--- src/rtl/wiring_sequencer.sv ---
// wiring_sequencer: front-end sequencer for a single Wiring instance.
// It accepts one trigger vector per request and optionally clears the lamps
// first. It fires the vector as a one-cycle pulse and waits for the Wiring
// to settle or for the cycle budget to run out. It then pulses logic_reset
// and returns the OR of the Wiring output, the settle count and a timeout
// flag over a valid/ready response handshake.
// All outputs are registered and decoded from the next state, so each
// output lines up with the current state and clears at once on reset.

module wiring_sequencer #(
    parameter int INPUT_WIDTH  = 3,
    parameter int OUTPUT_WIDTH = 1,
    parameter int CYCLE_WIDTH  = 16,
    parameter int MAX_CYCLES   = 1000
) (
    input  logic                    clk,
    input  logic                    reset,
    input  logic                    req_valid,
    output logic                    req_ready,
    input  logic [INPUT_WIDTH-1:0]  req_in,
    input  logic                    req_clear,
    output logic                    resp_valid,
    input  logic                    resp_ready,
    output logic [OUTPUT_WIDTH-1:0] resp_out,
    output logic [CYCLE_WIDTH-1:0]  resp_cycles,
    output logic                    resp_timeout,
    output logic                    w_reset,
    output logic                    w_logic_reset,
    output logic [INPUT_WIDTH-1:0]  w_in,
    input  logic                    w_running,
    input  logic [OUTPUT_WIDTH-1:0] w_out,
    output logic                    busy
);

    typedef enum logic [2:0] {
        ST_IDLE  = 3'd0,
        ST_CLEAR = 3'd1,
        ST_PULSE = 3'd2,
        ST_RUN   = 3'd3,
        ST_FLUSH = 3'd4,
        ST_RESP  = 3'd5
    } state_t;

    localparam logic [CYCLE_WIDTH-1:0]  CNT_ZERO = {CYCLE_WIDTH{1'b0}};
    localparam logic [CYCLE_WIDTH-1:0]  CNT_ONE  = {{(CYCLE_WIDTH-1){1'b0}}, 1'b1};
    localparam logic [CYCLE_WIDTH-1:0]  CNT_SAT  = {CYCLE_WIDTH{1'b1}};
    localparam logic [CYCLE_WIDTH-1:0]  CNT_MAX  = CYCLE_WIDTH'(MAX_CYCLES);
    localparam logic [INPUT_WIDTH-1:0]  VEC_ZERO = {INPUT_WIDTH{1'b0}};
    localparam logic [OUTPUT_WIDTH-1:0] ACC_ZERO = {OUTPUT_WIDTH{1'b0}};

    // control state and captured request data
    state_t                  state_r;
    state_t                  state_s;
    logic [INPUT_WIDTH-1:0]  vec_r;
    logic [INPUT_WIDTH-1:0]  vec_s;
    logic [OUTPUT_WIDTH-1:0] acc_r;
    logic [OUTPUT_WIDTH-1:0] acc_s;
    logic [CYCLE_WIDTH-1:0]  cnt_r;
    logic [CYCLE_WIDTH-1:0]  cnt_s;
    logic                    timeout_r;
    logic                    timeout_s;

    // registered outputs and their next-cycle values
    logic                    req_ready_r;
    logic                    req_ready_s;
    logic                    resp_valid_r;
    logic                    resp_valid_s;
    logic [OUTPUT_WIDTH-1:0] resp_out_r;
    logic [OUTPUT_WIDTH-1:0] resp_out_s;
    logic [CYCLE_WIDTH-1:0]  resp_cycles_r;
    logic [CYCLE_WIDTH-1:0]  resp_cycles_s;
    logic                    resp_timeout_r;
    logic                    resp_timeout_s;
    logic                    w_reset_r;
    logic                    w_reset_s;
    logic                    w_logic_reset_r;
    logic                    w_logic_reset_s;
    logic [INPUT_WIDTH-1:0]  w_in_r;
    logic [INPUT_WIDTH-1:0]  w_in_s;
    logic                    busy_r;
    logic                    busy_s;

    // next-state, capture, accumulate and settle-count logic
    always_comb begin
        state_s   = state_r;
        vec_s     = vec_r;
        acc_s     = acc_r;
        cnt_s     = cnt_r;
        timeout_s = timeout_r;
        case (state_r)
            ST_IDLE: begin
                // req_ready_r is low in the first cycle after reset, so the
                // accept is qualified by the registered ready.
                if (req_valid && req_ready_r) begin
                    vec_s     = req_in;
                    acc_s     = ACC_ZERO;
                    cnt_s     = CNT_ZERO;
                    timeout_s = 1'b0;
                    if (req_clear) begin
                        state_s = ST_CLEAR;
                    end else begin
                        state_s = ST_PULSE;
                    end
                end else begin
                    state_s = ST_IDLE;
                end
            end
            ST_CLEAR: begin
                state_s = ST_PULSE;
            end
            ST_PULSE: begin
                cnt_s   = CNT_ONE;
                acc_s   = acc_r | w_out;
                state_s = ST_RUN;
            end
            ST_RUN: begin
                acc_s = acc_r | w_out;
                if (!w_running) begin
                    // The settling cycle itself is not counted.
                    timeout_s = 1'b0;
                    state_s   = ST_FLUSH;
                end else if (cnt_r >= CNT_MAX) begin
                    timeout_s = 1'b1;
                    state_s   = ST_FLUSH;
                end else if (cnt_r != CNT_SAT) begin
                    cnt_s = cnt_r + CNT_ONE;
                end else begin
                    cnt_s = cnt_r;
                end
            end
            ST_FLUSH: begin
                state_s = ST_RESP;
            end
            ST_RESP: begin
                if (resp_ready) begin
                    state_s = ST_IDLE;
                end else begin
                    state_s = ST_RESP;
                end
            end
            default: begin
                state_s = ST_IDLE;
            end
        endcase
    end

    // decode the output values for the state being entered next
    always_comb begin
        req_ready_s     = (state_s == ST_IDLE);
        w_reset_s       = (state_s == ST_CLEAR);
        w_logic_reset_s = (state_s == ST_FLUSH);
        resp_valid_s    = (state_s == ST_RESP);
        busy_s          = (state_s != ST_IDLE);
        if (state_s == ST_PULSE) begin
            w_in_s = vec_s;
        end else begin
            w_in_s = VEC_ZERO;
        end
        if (state_s == ST_RESP) begin
            resp_out_s     = acc_s;
            resp_cycles_s  = cnt_s;
            resp_timeout_s = timeout_s;
        end else begin
            resp_out_s     = ACC_ZERO;
            resp_cycles_s  = CNT_ZERO;
            resp_timeout_s = 1'b0;
        end
    end

    // state and captured-data registers
    always_ff @(posedge clk or negedge reset) begin
        if (!reset) begin
            state_r   <= ST_IDLE;
            vec_r     <= VEC_ZERO;
            acc_r     <= ACC_ZERO;
            cnt_r     <= CNT_ZERO;
            timeout_r <= 1'b0;
        end else begin
            state_r   <= state_s;
            vec_r     <= vec_s;
            acc_r     <= acc_s;
            cnt_r     <= cnt_s;
            timeout_r <= timeout_s;
        end
    end

    // output registers
    always_ff @(posedge clk or negedge reset) begin
        if (!reset) begin
            req_ready_r     <= 1'b0;
            resp_valid_r    <= 1'b0;
            resp_out_r      <= ACC_ZERO;
            resp_cycles_r   <= CNT_ZERO;
            resp_timeout_r  <= 1'b0;
            w_reset_r       <= 1'b0;
            w_logic_reset_r <= 1'b0;
            w_in_r          <= VEC_ZERO;
            busy_r          <= 1'b0;
        end else begin
            req_ready_r     <= req_ready_s;
            resp_valid_r    <= resp_valid_s;
            resp_out_r      <= resp_out_s;
            resp_cycles_r   <= resp_cycles_s;
            resp_timeout_r  <= resp_timeout_s;
            w_reset_r       <= w_reset_s;
            w_logic_reset_r <= w_logic_reset_s;
            w_in_r          <= w_in_s;
            busy_r          <= busy_s;
        end
    end

    assign req_ready     = req_ready_r;
    assign resp_valid    = resp_valid_r;
    assign resp_out      = resp_out_r;
    assign resp_cycles   = resp_cycles_r;
    assign resp_timeout  = resp_timeout_r;
    assign w_reset       = w_reset_r;
    assign w_logic_reset = w_logic_reset_r;
    assign w_in          = w_in_r;
    assign busy          = busy_r;

endmodule

--- config.mk ---
export PLATFORM = ihp-sg13g2
export DESIGN_NAME = wiring_sequencer
export DESIGN_NICKNAME = d
export VERILOG_FILES = /design/src/rtl/wiring_sequencer.sv
export SDC_FILE = /design/constraint.sdc
export NUM_CORES = 1
export LEC_CHECK = 0
export ABC_AREA = 1
export BUFFER_PORTS_ARGS = -buffer_cell sg13g2_buf_2
export CAP_MARGIN = 15
export CORE_ASPECT_RATIO = 0.6
export CORE_MARGIN = 18
export CORE_UTILIZATION = 40
export CTS_BUF_LIST = sg13g2_buf_4
export DETAILED_ROUTE_END_ITERATION = 6
export GPL_TIMING_DRIVEN = 0
export PLACE_DENSITY = 0.66
export SYNTH_ARGS = -nofsm -noshare
export SYNTH_HDL_FRONTEND = slang
export SYNTH_SLANG_ARGS = --single-unit
--- constraint.sdc ---
create_clock -name clk -period 1.3 [get_ports clk]
set_input_delay 0 -clock clk [delete_from_list [all_inputs] [get_ports clk]]
set_output_delay 0 -clock clk [all_outputs]
set_load 0.01 [all_outputs]
# Word-level counts from Yosys, hierarchy flattened
# Index checks and enable logic that the tools add are counted.
[totals] reg_bits=50 input_bits=10 wordCells=55 out_inout_bits=26
[op_classes] muxes=23 n_lt_le_gt_ge=1 reduce_logical=5 bitwise=1 add_sub_neg=1 n_eq_ne=10
[op_table] op="16-bit two-way mux" n=5
[op_table] op="16-bit case mux with 3 select lines" n=1
[op_table] op="3-bit two-way mux" n=7
[op_table] op="3-bit case mux with 6 select lines" n=1
[op_table] op="16-bit by 1-bit adder with 16-bit output, second input constant" n=1
[op_table] op="16-bit by 10-bit >= comparator with 1-bit output, second input constant" n=1
[op_table] op="16-bit != test, second input constant" n=1
[op_table] op="3-bit == test, second input constant" n=4
[op_table] op="3-bit by 2-bit == test with 1-bit output, second input constant" n=3
[op_table] op="3-bit by 1-bit == test with 1-bit output, second input constant" n=2
[op_table] op="3-bit logical NOT" n=2
[op_table] op="1-bit two-way mux" n=6
[op_table] op="1-bit case mux with 2 select lines" n=2
[op_table] op="3-bit nonzero test" n=1
[op_table] op="2-bit two-way mux" n=1
[op_table] op="2-bit OR reduction" n=1
[op_table] op="1-bit logical AND" n=1
[op_table] op="1-bit bitwise OR" n=1

# Longest topological paths before layout
# Gate-level depths: netlist of run 1.
[depth] depth_word=6 mapped_depth=10 depth_no_buf=10

# Worst setup path before layout of run 1
# Ideal clock, no wire load.
[synth_path] path_type="register to register" startpoint="register cnt_r[12]" endpoint="register resp_cycles_r[4], in the netlist resp_cycles[4]" path_stages_with_launch=10 arrival_ps=851 n_path_buf=0 t_required_ps=1180 slack_ps=329 setup_ps=120 synth_period_minus_slack_ps=971 path_cell_list="dfrbpq_1 nor2_2 nand2_2 nor2_2 nand2_2 nor2b_2 nand3_1 o21ai_1 nand2_2 nor2_2"
[synth_between] elab_chain_len=6 word_cells_on_any_way=11 cone_classes="order compare (1); eq/ne (2); mux (8)"
[synth_rtl] element="from (decl)" line_no="58" source="logic [CYCLE_WIDTH-1:0] cnt_r;"
[synth_rtl] element="from (signal assigned)" line_no="182" source="cnt_r <= cnt_s;"
[synth_rtl] element="16-bit by 10-bit >= comparator with 1-bit output / 16-bit != test (equally long branches)" line_no="122, 125"
[synth_rtl] element="3-bit two-way mux / 16-bit two-way mux (equally long branches)" line_no="122, 125"
[synth_rtl] element="3-bit two-way mux / 16-bit two-way mux (equally long branches)" line_no="118, 122"
[synth_rtl] element="3-bit case mux with 6 select lines / 16-bit two-way mux (equally long branches)" line_no="90, 118"
[synth_rtl] element="3-bit == test / 16-bit case mux with 3 select lines (equally long branches)" line_no="159, 90"
[synth_rtl] element="16-bit two-way mux (*)" line_no="159" source="if (state_s == ST_RESP) begin"
[synth_rtl] element="via resp_cycles_s[4]" line_no="71" source="logic [CYCLE_WIDTH-1:0] resp_cycles_s;"
[synth_rtl] element="to (signal assigned)" line_no="203" source="resp_cycles_r <= resp_cycles_s;"
[synth_rtl] element="to (decl)" line_no="70" source="logic [CYCLE_WIDTH-1:0] resp_cycles_r;"
# Mark *: on every way through the listed nets, which the timed path passes. The rest lies on a longest branch.

# Worst setup path in the final report of run 1
[layout_path] startpoint="register state_r[1]" endpoint="register resp_cycles_r[2], in the netlist resp_cycles[2]"
[layout_between] elab_chain_len=5 word_cells_on_any_way=12 cone_classes="eq/ne (6); mux (5); reduce/logical (1)"
[layout_rtl] element="from (decl)" line_no="52" source="state_t state_r;"
[layout_rtl] element="from (signal assigned)" line_no="179" source="state_r <= state_s;"
[layout_rtl] element="3-bit two-way mux" line_no="122" source="end else if (cnt_r >= CNT_MAX) begin"
[layout_rtl] element="3-bit two-way mux" line_no="118" source="if (!w_running) begin"
[layout_rtl] element="3-bit case mux with 6 select lines" line_no="90" source="case (state_r)"
[layout_rtl] element="3-bit == test" line_no="159"
[layout_rtl] element="16-bit two-way mux (*)" line_no="159"
[layout_rtl] element="via resp_cycles_s[2]" line_no="71"
# Marked as above.

==> impl_metrics.env, run 1 <==
export IMPL_comb_power_share=0.222
export IMPL_timing_setup_tns_ns=0
export IMPL_routability_driven_placement_congestion_ratio=0.470
export IMPL_globalRouteOverflowTotal=0
export IMPL_dp_hpwl_mm=4.66
export IMPL_finalHoldViolations=0
export IMPL_fanout_violations=0
export IMPL_dr_first_iter_drc_count=76
export IMPL_layout_drive_gt1_share=0.296
export IMPL_final_core_util=0.500
export IMPL_grt_start_max_net_pins=9
export IMPL_metal2Wirelength_mm=2.85
export IMPL_area_growth_synth_to_final_pct=19.1
export IMPL_min_delay_path_class="in -> reg"
export IMPL_power_share_switching=0.240
export IMPL_detailroute_via_count=1509
export IMPL_ys_seq_elements=50
export IMPL_grt_first_pass_wirelength_mm=10.2
export IMPL_antenna_diode_count=0
export IMPL_syn_area_um2=3760
export IMPL_cts_sinks=50
export IMPL_finalWirelength_mm=6.23
export IMPL_outcome="finished clean"
export IMPL_max_cap_violations=0
export IMPL_wl_per_cell_um=22.5
export IMPL_critPathLaunchType="register"
export IMPL_synth_lib_cells_used_distinct=22
export IMPL_dieWidth_um=161
export IMPL_clock_tree_from_tritoncts="done"
export IMPL_synthMuxAreaShare=0
export IMPL_slew_at_the_pin_with_the_worst_max_slew_slack_ns=0.229
export IMPL_path_clk_slew_ns=0.05
export IMPL_r2r_setup_slack_ns=0.12
export IMPL_layout_filler_cell_count=517
export IMPL_critical_path_class="reg -> reg"
export IMPL_synth_yosys_seq_area_share=0.651
export IMPL_final_area_um2=4480
export IMPL_simple_logic_cell_fraction_of_the_synthesized_area=0.238
export IMPL_cell_repeated_most_along_the_worst_path="sg13g2_inv_2"
export IMPL_timing_critical_path_required_ns=1.41
export IMPL_via_per_inst=5.45
export IMPL_p_int_w=0.00306
export IMPL_tapcell_inserted=0
export IMPL_cts_buffers_inserted=9
export IMPL_synthFlopType="sg13g2_dfrbpq_1"
export IMPL_setup_viol=0
export IMPL_finish_net_count=283
export IMPL_ctsRootBufferMaster="sg13g2_buf_4"
export IMPL_worst_path_largest_cell_delay_ns=0.21
export IMPL_p_leak_nw=302
export IMPL_p_switching_w=0.000967
export IMPL_synth_xor_xnor_area_share=0
export IMPL_worst_clock_skew_ns=0.00244
export IMPL_power_clock_fraction=0.149
export IMPL_pin_count=36
export IMPL_io_buffer_count=35
export IMPL_drt_first_pass_iters=4
export IMPL_clockBufferDepth=2
export IMPL_yosysWarnings=1
export IMPL_cp_arrival_ns=1.29
export IMPL_grt_use_total=0.0516
export IMPL_antenna_violating_nets_post_route=0
export IMPL_route_detailed_drc=0
export IMPL_die_height_um=111
export IMPL_synth_cells_most_frequent="sg13g2_dfrbpq_1, sg13g2_nand2_1, sg13g2_inv_1"
export IMPL_dominant_combinational_cell_family_by_area_after_synthesis="simple AND/OR/NAND/NOR gates"
export IMPL_netlist_area_leader_share=0.651
export IMPL_route_metal3_wl_mm=3.35
export IMPL_die_area_um2=17900
export IMPL_post_synth_cell_area_avg_um2=18.4
export IMPL_initial_core_util=0.420
export IMPL_p_seq_frac=0.628
export IMPL_cts_htree_levels=3
export IMPL_period_needed_ns=1.18
export IMPL_synthesized_instance_count=205
export IMPL_rsz0062_at_grt="no"
export IMPL_synth_top_area_cell="sg13g2_dfrbpq_1"
export IMPL_fmax_mhz=848
export IMPL_yosys_cell_count_top_type="sg13g2_dfrbpq_1"
export IMPL_area_contributors_post_synth="sg13g2_dfrbpq_1, sg13g2_nand2_1, sg13g2_nor2_1, sg13g2_nand3_1, sg13g2_inv_1"
export IMPL_synth_compound_area_frac=0.0477
export IMPL_core_um2=8960
export IMPL_worst_ir_drop_vdd_uv=13100
export IMPL_fp_row_count=19
export IMPL_grt_pass1_vias=1638
export IMPL_synth_net_count=215
export IMPL_timing_critical_path_fanout_max=8
export IMPL_critical_path_endpoint_type="register"
export IMPL_placed_area_um2=4170
export IMPL_critical_path_cell_by_cell="inv_2 > nand2_2 > nor3_2 > inv_2 > buf_4 > nand2_2 > inv_2 > nor2_2 > buf_2 > inv_2 > nand3_1 > a21oi_1"
export IMPL_cpMaxStageDelayCell="sg13g2_dfrbpq_2"
export IMPL_worst_case_headroom_to_the_max_slew_limit=0.909
export IMPL_slew_viol_final=0
export IMPL_power_density_cell_area_nw_per_um2=899
export IMPL_clk_latency_ns=0.24
export IMPL_number_of_antenna_violations_at_the_first_check_in_global_routing=0
export IMPL_metal4RoutedLength_um=31
export IMPL_period_share=0.907
## critical path, delay by kind of cell, from the launching register on
family,cells,cell delay [ns]
and+or+nand+nor,5,0.33
DFF,1,0.21
AOI/OAI and AO/OA,1,0.09
buffers and inverters,6,0.43
## registers in the layout, indices dropped and copies added (netlist names), 3 cells and up
register / flops
state_r: 3
resp_cycles: 16
w_in: 3
cnt_r: 16
vec_r: 3
## final cells by class
cell class | instances | area (um^2) | area share
Buffer | 4 | 52.6 | 0.0117
Clock buffer | 9 | 131 | 0.0291
Clock inverter | 6 | 32.7 | 0.00729
Timing Repair Buffer | 57 | 543 | 0.121
Multi-Input combinational cell | 121 | 1080 | 0.242
Sequential cell | 50 | 2450 | 0.548
Inverter | 30 | 185 | 0.0413
## path summary, 6_finish.rpt
path,startpoint,to,cells past startpoint
max in group asynchronous,reset,busy,3
min in group asynchronous,reset,resp_cycles[9],2
setup / recovery,state_r[1],resp_cycles[2],12
setup reg to reg,state_r[1],resp_cycles[2],12
hold reg to reg,cnt_r[10],cnt_r[10],2
hold / removal,resp_ready,state_r[2],4
## layer usage
| metal | up-vias | part of all wire | global-route usage |
|---|---|---|---|
| Metal2 | 670 | 0.46 | 0.111 |
| Metal3 | 8 | 0.54 | 0.0967 |
| Metal5 | - | 0 | 0 |
| Metal4 | 0 | 0.0050 | 0 |
| Metal1 | 831 | - | - |
## kinds of logic after synthesis
kind of cell,count (synthesis)
simple gates,102
flops,50
compound gates,19
buf+inv,34
## through the flow
stage                     hold slack [ns]  cells  setup WS (ns)  power, W
after floorplan                    0.0970    205          0.329   0.00307
after global placement              0.201    240          0.147   0.00333
after detailed placement            0.204    253         -0.177   0.00338
after CTS                          0.0404    277        0.00785   0.00404
after global routing               0.0587    277        0.00725   0.00425
final                              0.0516    277          0.121   0.00403
## layout by cell type (no fill, tap or decap)
master	synthesis	final
sg13g2_nand4_1	2	2
sg13g2_inv_4	2	2
sg13g2_buf_1	2	15
sg13g2_dlygate4sd3_1	0	6
sg13g2_buf_2	0	37
sg13g2_nand2_2	8	9
sg13g2_buf_8	1	1
sg13g2_buf_4	1	11
sg13g2_dfrbpq_1	50	47
sg13g2_a22oi_1	1	1
sg13g2_nor3_1	9	9
sg13g2_nor2_2	7	8
sg13g2_nand3b_1	2	2
sg13g2_a21oi_1	13	13
sg13g2_nor2_1	19	18
sg13g2_inv_2	6	6
sg13g2_nor3_2	2	2
sg13g2_o21ai_1	4	4
sg13g2_a21oi_2	1	1
sg13g2_nand2_1	30	29
sg13g2_nand3_1	14	14
sg13g2_dfrbpq_2	0	3
sg13g2_nand2b_1	7	7
sg13g2_nor2b_2	2	2
sg13g2_inv_1	22	28
## repair_timing
| action | CTS | global route |
|---|---|---|
| endpoints found under the setup margin | 15 | 24 |
| hold buffers | 6 | 0 |
| endpoints found under the hold margin | 9 | 0 |
| pin swaps | 1 | 4 |
| setup buffers | 3 | 0 |
| resized for setup | 2 | 6 |
## power by group through the flow
| stage | Clock (W) | Sequential [W] | Combinational, W |
|---|---|---|---|
| 6_report | 0.000601 | 0.00253 | 0.000895 |
| 5_1_grt | 0.000689 | 0.00255 | 0.00101 |
| 4_1_cts | 0.000622 | 0.00252 | 0.000894 |
| 3_5_place_dp | 0 | 0.00255 | 0.000832 |
| 3_3_place_gp | 0 | 0.00255 | 0.000784 |
| 2_1_floorplan | 0 | 0.00256 | 0.000511 |
(Power assumes the default switching activity.)
==> run 2: changes to the inputs <==
--- a/config.mk
+++ b/config.mk
@@ -15,6 +15,7 @@
 export DETAILED_ROUTE_END_ITERATION = 6
 export GPL_TIMING_DRIVEN = 0
 export PLACE_DENSITY = 0.66
+export SETUP_SLACK_MARGIN = 0.15
 export SYNTH_ARGS = -nofsm -noshare
 export SYNTH_HDL_FRONTEND = slang
 export SYNTH_SLANG_ARGS = --single-unit
==> run 2 against run 1 <==
  * Die area unchanged
  * Sequential power about the same
  * Non-clock buffer count increased by 20
  * First-iteration DRC count increased by 2.6%
  * Flip-flop and latch count unchanged
  * Via count increased by 6.4%
  * Design area increased by 6.4%
==> impl_metrics.env, run 2 (synthesis results as in run 1) <==
export IMPL_routability_driven_placement_congestion_ratio=0.470
export IMPL_die_height_um=111
export IMPL_critical_path_class="reg -> reg"
export IMPL_metal4RoutedLength_um=63
export IMPL_timing_critical_path_required_ns=1.43
export IMPL_final_core_util=0.532
export IMPL_slew_viol_final=0
export IMPL_metal2Wirelength_mm=3.22
export IMPL_tapcell_inserted=0
export IMPL_final_area_um2=4770
export IMPL_antenna_diode_count=0
export IMPL_layout_cells_non_filler=297
export IMPL_cts_sinks=50
export IMPL_cts_buffers_inserted=9
export IMPL_timing_critical_path_fanout_max=6
export IMPL_path_clk_slew_ns=0.05
export IMPL_wl_per_cell_um=22.5
export IMPL_setup_viol=0
export IMPL_worst_clock_skew_ns=0.00371
export IMPL_grt_start_max_net_pins=9
export IMPL_detailroute_via_count=1606
export IMPL_antenna_violating_nets_post_route=0
export IMPL_io_buffer_count=35
export IMPL_layout_common_cells="sg13g2_buf_2, sg13g2_dfrbpq_1, sg13g2_buf_1, sg13g2_inv_1, sg13g2_nand2_1"
export IMPL_clockBufferDepth=2
export IMPL_route_detailed_drc=0
export IMPL_finalWirelength_mm=6.69
export IMPL_outcome="finished clean"
export IMPL_grt_use_total=0.0529
export IMPL_ctsRootBufferMaster="sg13g2_buf_4"
export IMPL_layout_drive_gt1_share=0.370
export IMPL_dpl_cell_count=253
export IMPL_finalHoldViolations=0
export IMPL_dieWidth_um=161
export IMPL_slew_at_the_pin_with_the_worst_max_slew_slack_ns=0.226
export IMPL_fmax_mhz=875
export IMPL_rsz0062_at_grt="yes"
export IMPL_worst_case_headroom_to_the_max_slew_limit=0.910
export IMPL_grt_pass1_vias=1685
export IMPL_number_of_antenna_violations_at_the_first_check_in_global_routing=0
export IMPL_placed_area_um2=4170
export IMPL_period_needed_ns=1.14
export IMPL_max_cap_violations=0
export IMPL_clock_tree_from_tritoncts="done"
export IMPL_grt_first_pass_wirelength_mm=10.5
export IMPL_finish_net_count=303
export IMPL_drt_first_pass_iters=4
export IMPL_core_um2=8960
export IMPL_area_growth_synth_to_final_pct=26.8
export IMPL_critical_path_endpoint_type="register"
export IMPL_fp_row_count=19
export IMPL_worst_ir_drop_vdd_uv=13300
export IMPL_cp_arrival_ns=1.27
export IMPL_route_metal3_wl_mm=3.41
export IMPL_min_delay_path_class="in -> reg"
export IMPL_cts_htree_levels=3
export IMPL_globalRouteOverflowTotal=0
export IMPL_dr_first_iter_drc_count=78
export IMPL_clk_latency_ns=0.24
export IMPL_power_density_cell_area_nw_per_um2=898
export IMPL_p_leak_nw=291
export IMPL_via_per_inst=5.41
export IMPL_dp_hpwl_mm=4.66
export IMPL_initial_core_util=0.420
export IMPL_critPathLaunchType="register"
export IMPL_fanout_violations=0
export IMPL_period_share=0.879
export IMPL_pin_count=36
export IMPL_layout_cells_most_common="sg13g2_buf_2"
export IMPL_die_area_um2=17900
[run 2: changes by cell type in the layout (fill, tap and decap cells not counted), moves of 4 or more]
cell             before  now
sg13g2_a21oi_1       13    9
sg13g2_a21oi_2        1    5
sg13g2_nand2_2        9   13
sg13g2_buf_1         15   31
sg13g2_buf_8          1    5
sg13g2_dfrbpq_2       3   14
sg13g2_nand2_1       29   25
sg13g2_dfrbpq_1      47   36
[run 2: layer usage]
| metal | vias to the layer above | track usage | share of wire |
|---|---|---|---|
| Metal1 | 867 | - | - |
| Metal2 | 723 | 0.115 | 0.48 |
| Metal3 | 16 | 0.0983 | 0.51 |
| Metal4 | 0 | 0 | 0.0094 |
| Metal5 | - | 0 | 0 |
[run 2: stage by stage]
step / setup WS, ns / total power (W) / hold slack (ns) / TNS [ns]
detailed placement: -0.177 / 0.00338 / 0.204 / -1.42
floorplan: 0.329 / 0.00307 / 0.0970 / 0
finish: 0.158 / 0.00428 / 0.0777 / 0
global placement: 0.147 / 0.00333 / 0.201 / 0
global route: 0.0783 / 0.00450 / 0.0877 / 0
CTS: 0.151 / 0.00411 / 0.0406 / 0
[run 2: worst paths after layout]
path / start / to / slack (ns) / depth (start not counted)
max: cnt_r[8] / busy / 0.16 / 11
min: resp_ready / state_r[2] / 0.08 / 4
max reg2reg: cnt_r[8] / busy / 0.16 / 11
min reg2reg: cnt_r[10] / cnt_r[10] / 0.28 / 2
max in group asynchronous: reset / cnt_r[1] / 0.88 / 3
min in group asynchronous: reset / resp_cycles[9] / 0.09 / 2
[run 2: area by class of cell]
| class | count | area (um^2) |
|---|---|---|
| clock inverters | 6 | 32.7 |
| clock buffers | 9 | 131 |
| repair buffers | 77 | 733 |
| flip-flops and latches | 50 | 2470 |
| multi-input cells | 121 | 1140 |
| inverters | 30 | 192 |
| plain buffers | 4 | 61.7 |
| fillers | 496 | 4190 |
[run 2: power by group]
part	switching (W)	total, W	internal [W]
combinational	0.000637	0.00114	0.000501
clock	0.000336	0.000605	0.000269
sequential	0.0000903	0.00254	0.00245
[run 2: critical path: stages (launching register included)]
cell	delay [ns]
sg13g2_dfrbpq_2	0.20
sg13g2_nand2_1	0.08
sg13g2_nor2_2	0.09
sg13g2_nand2_2	0.07
sg13g2_nand2_2	0.05
sg13g2_nor2b_2	0.08
sg13g2_inv_4	0.04
sg13g2_buf_2	0.07
sg13g2_a21oi_2	0.05
sg13g2_nand2b_1	0.11
sg13g2_nor3_2	0.13
sg13g2_inv_1	0.05
[run 2: repair_timing]
action,4_1_cts,5_1_grt
resized for setup,10,33
setup endpoints to repair,29,34
setup buffers,12,11
hold buffers,6,0
pin swaps,8,16
endpoints found under the hold margin,9,0
==> run 3: changes to the inputs <==
--- a/config.mk
+++ b/config.mk
@@ -15,6 +15,7 @@
 export DETAILED_ROUTE_END_ITERATION = 6
 export GPL_TIMING_DRIVEN = 0
 export PLACE_DENSITY = 0.66
+export REMOVE_ABC_BUFFERS = 1
 export SETUP_SLACK_MARGIN = 0.15
 export SYNTH_ARGS = -nofsm -noshare
 export SYNTH_HDL_FRONTEND = slang
==> run 3 against run 2 <==
  * Final cell count down 4.0%
  * Power down 5.2%
  * Routed wire length down 7.4%
  * Die area unchanged
  * Highest routed layer is now Metal5
  * First-iteration DRC count down 1.3%
==> impl_metrics.env, run 3 (synthesis results as in run 1) <==
export IMPL_outcome="finished clean"
export IMPL_rsz0062_at_grt="yes"
export IMPL_critPathLaunchType="register"
export IMPL_slew_viol_final=0
export IMPL_timing_critical_path_required_ns=1.41
export IMPL_clockBufferDepth=2
export IMPL_area_growth_synth_to_final_pct=21.8
export IMPL_ctsRootBufferMaster="sg13g2_buf_4"
export IMPL_detailroute_via_count=1547
export IMPL_die_area_um2=17900
export IMPL_cts_htree_levels=3
export IMPL_min_delay_path_class="in -> reg"
export IMPL_die_height_um=111
export IMPL_r2r_cells=10
export IMPL_max_cap_violations=0
export IMPL_p_leak_nw=298
export IMPL_placed_area_um2=4160
export IMPL_io_buffer_count=35
export IMPL_clock_tree_from_tritoncts="done"
export IMPL_timing_final_ws_setup_ns=0.156
export IMPL_period_share=0.880
export IMPL_reg2reg_to="resp_cycles[6]"
export IMPL_grt_start_max_net_pins=9
export IMPL_timing_critical_path_fanout_max=5
export IMPL_layout_cells_non_filler=285
export IMPL_grt_pass1_vias=1617
export IMPL_worst_case_headroom_to_the_max_slew_limit=0.909
export IMPL_layout_cells_most_common="sg13g2_dfrbpq_1"
export IMPL_r2r_setup_slack_ns=0.16
export IMPL_tapcell_inserted=0
export IMPL_dp_hpwl_mm=4.55
export IMPL_worstHoldStart="req_valid"
export IMPL_critical_path_endpoint_type="register"
export IMPL_pin_count=36
export IMPL_post_layout_total_power_w=0.00406
export IMPL_route_detailed_drc=0
export IMPL_min_to="w_in[0]"
export IMPL_r2r_start="cnt_r[15]"
export IMPL_dieWidth_um=161
export IMPL_core_um2=8960
export IMPL_clk_latency_ns=0.24
export IMPL_dr_first_iter_drc_count=77
export IMPL_fanout_violations=0
export IMPL_initial_core_util=0.420
export IMPL_via_per_inst=5.43
export IMPL_worst_clock_skew_ns=0.00885
export IMPL_grt_first_pass_wirelength_mm=9.97
export IMPL_finalHoldViolations=0
export IMPL_timing_setup_tns_ns=0
export IMPL_layout_common_cells="sg13g2_dfrbpq_1, sg13g2_buf_2, sg13g2_nand2_1, sg13g2_inv_1, sg13g2_buf_1"
export IMPL_grt_use_total=0.0502
export IMPL_globalRouteOverflowTotal=0
export IMPL_antenna_violating_nets_post_route=0
export IMPL_setup_viol=0
export IMPL_number_of_antenna_violations_at_the_first_check_in_global_routing=0
export IMPL_dpl_cell_count=254
export IMPL_period_needed_ns=1.14
export IMPL_slew_at_the_pin_with_the_worst_max_slew_slack_ns=0.228
export IMPL_worst_ir_drop_vdd_uv=22700
export IMPL_antenna_diode_count=0
export IMPL_place_worst_setup_slack_ns=-0.168
export IMPL_drt_first_pass_iters=4
export IMPL_cp_arrival_ns=1.25
export IMPL_fmax_mhz=874
export IMPL_layout_drive_gt1_share=0.330
export IMPL_min_path_cells=5
export IMPL_final_area_um2=4580
export IMPL_path_clk_slew_ns=0.05
export IMPL_finalWirelength_mm=6.19
export IMPL_cts_buffers_inserted=9
export IMPL_power_density_cell_area_nw_per_um2=886
export IMPL_wl_per_cell_um=21.7
export IMPL_fp_row_count=19
export IMPL_routability_driven_placement_congestion_ratio=0.465
export IMPL_cts_sinks=50
export IMPL_finish_net_count=291
export IMPL_critical_path_class="reg -> reg"
==> run 3: worst max path at each step <==
| stage | startpoint | end | slack [ns] | cells past startpoint |
|---|---|---|---|---|
| 3_5_place_dp | state_r[1] | resp_cycles[13] | -0.17 | 11 |
| 4_1_cts | state_r[1] | resp_cycles[1] | 0.16 | 12 |
| 2_1_floorplan | state_r[1] | resp_cycles[1] | 0.12 | 6 |
| 5_1_grt | cnt_r[11] | resp_cycles[6] | 0.07 | 10 |
| 3_3_place_gp | state_r[1] | resp_cycles[1] | -0.25 | 6 |
| 6_report | cnt_r[15] | resp_cycles[6] | 0.16 | 10 |
==> run 3: area by class of cell <==
cell class / instances / area (um^2)
clock inverters: 6 / 32.7
repair buffers: 69 / 664
flip-flops and latches: 50 / 2470
fillers: 508 / 4380
multi-input cells: 121 / 1100
inverters: 30 / 189
clock buffers: 9 / 131
==> run 3: stage by stage <==
stage / utilization / hold WS (ns)
floorplan: - / 0.0970
global placement: 0.449 / 0.203
detailed placement: 0.464 / 0.202
CTS: 0.498 / 0.0891
global route: 0.511 / 0.0993
finish: 0.511 / 0.0859
==> run 3: timing repair <==
action	CTS	global route
setup buffers	1	9
gates resized for setup	10	18
endpoints found under the setup margin	25	29
hold buffers	6	0
pin swaps	1	8
endpoints found under the hold margin	9	0
==> run 3: critical path, cell delays in order (launching register included) <==
cell	delay, ns
sg13g2_dfrbpq_2	0.19
sg13g2_nor2_2	0.06
sg13g2_nand2_2	0.05
sg13g2_nor2_2	0.05
sg13g2_nand2_2	0.06
sg13g2_nor2b_2	0.13
sg13g2_buf_2	0.12
sg13g2_nand3_1	0.09
sg13g2_nand2b_1	0.06
sg13g2_nand3_1	0.11
sg13g2_a21oi_1	0.10
==> run 3: layer usage <==
layer / track usage / routed length [um] / vias to the layer above
Metal5: 0 / 14 / -
Metal4: 0 / 50 / 2
Metal3: 0.0950 / 3180 / 20
Metal2: 0.107 / 2940 / 679
Metal1: - / - / 846
==> run 3: where the power goes <==
part	internal, W	switching [W]
Sequential	0.00245	0.0000832
Clock	0.000269	0.000346
Combinational	0.000366	0.000548
Total	0.00308	0.000978
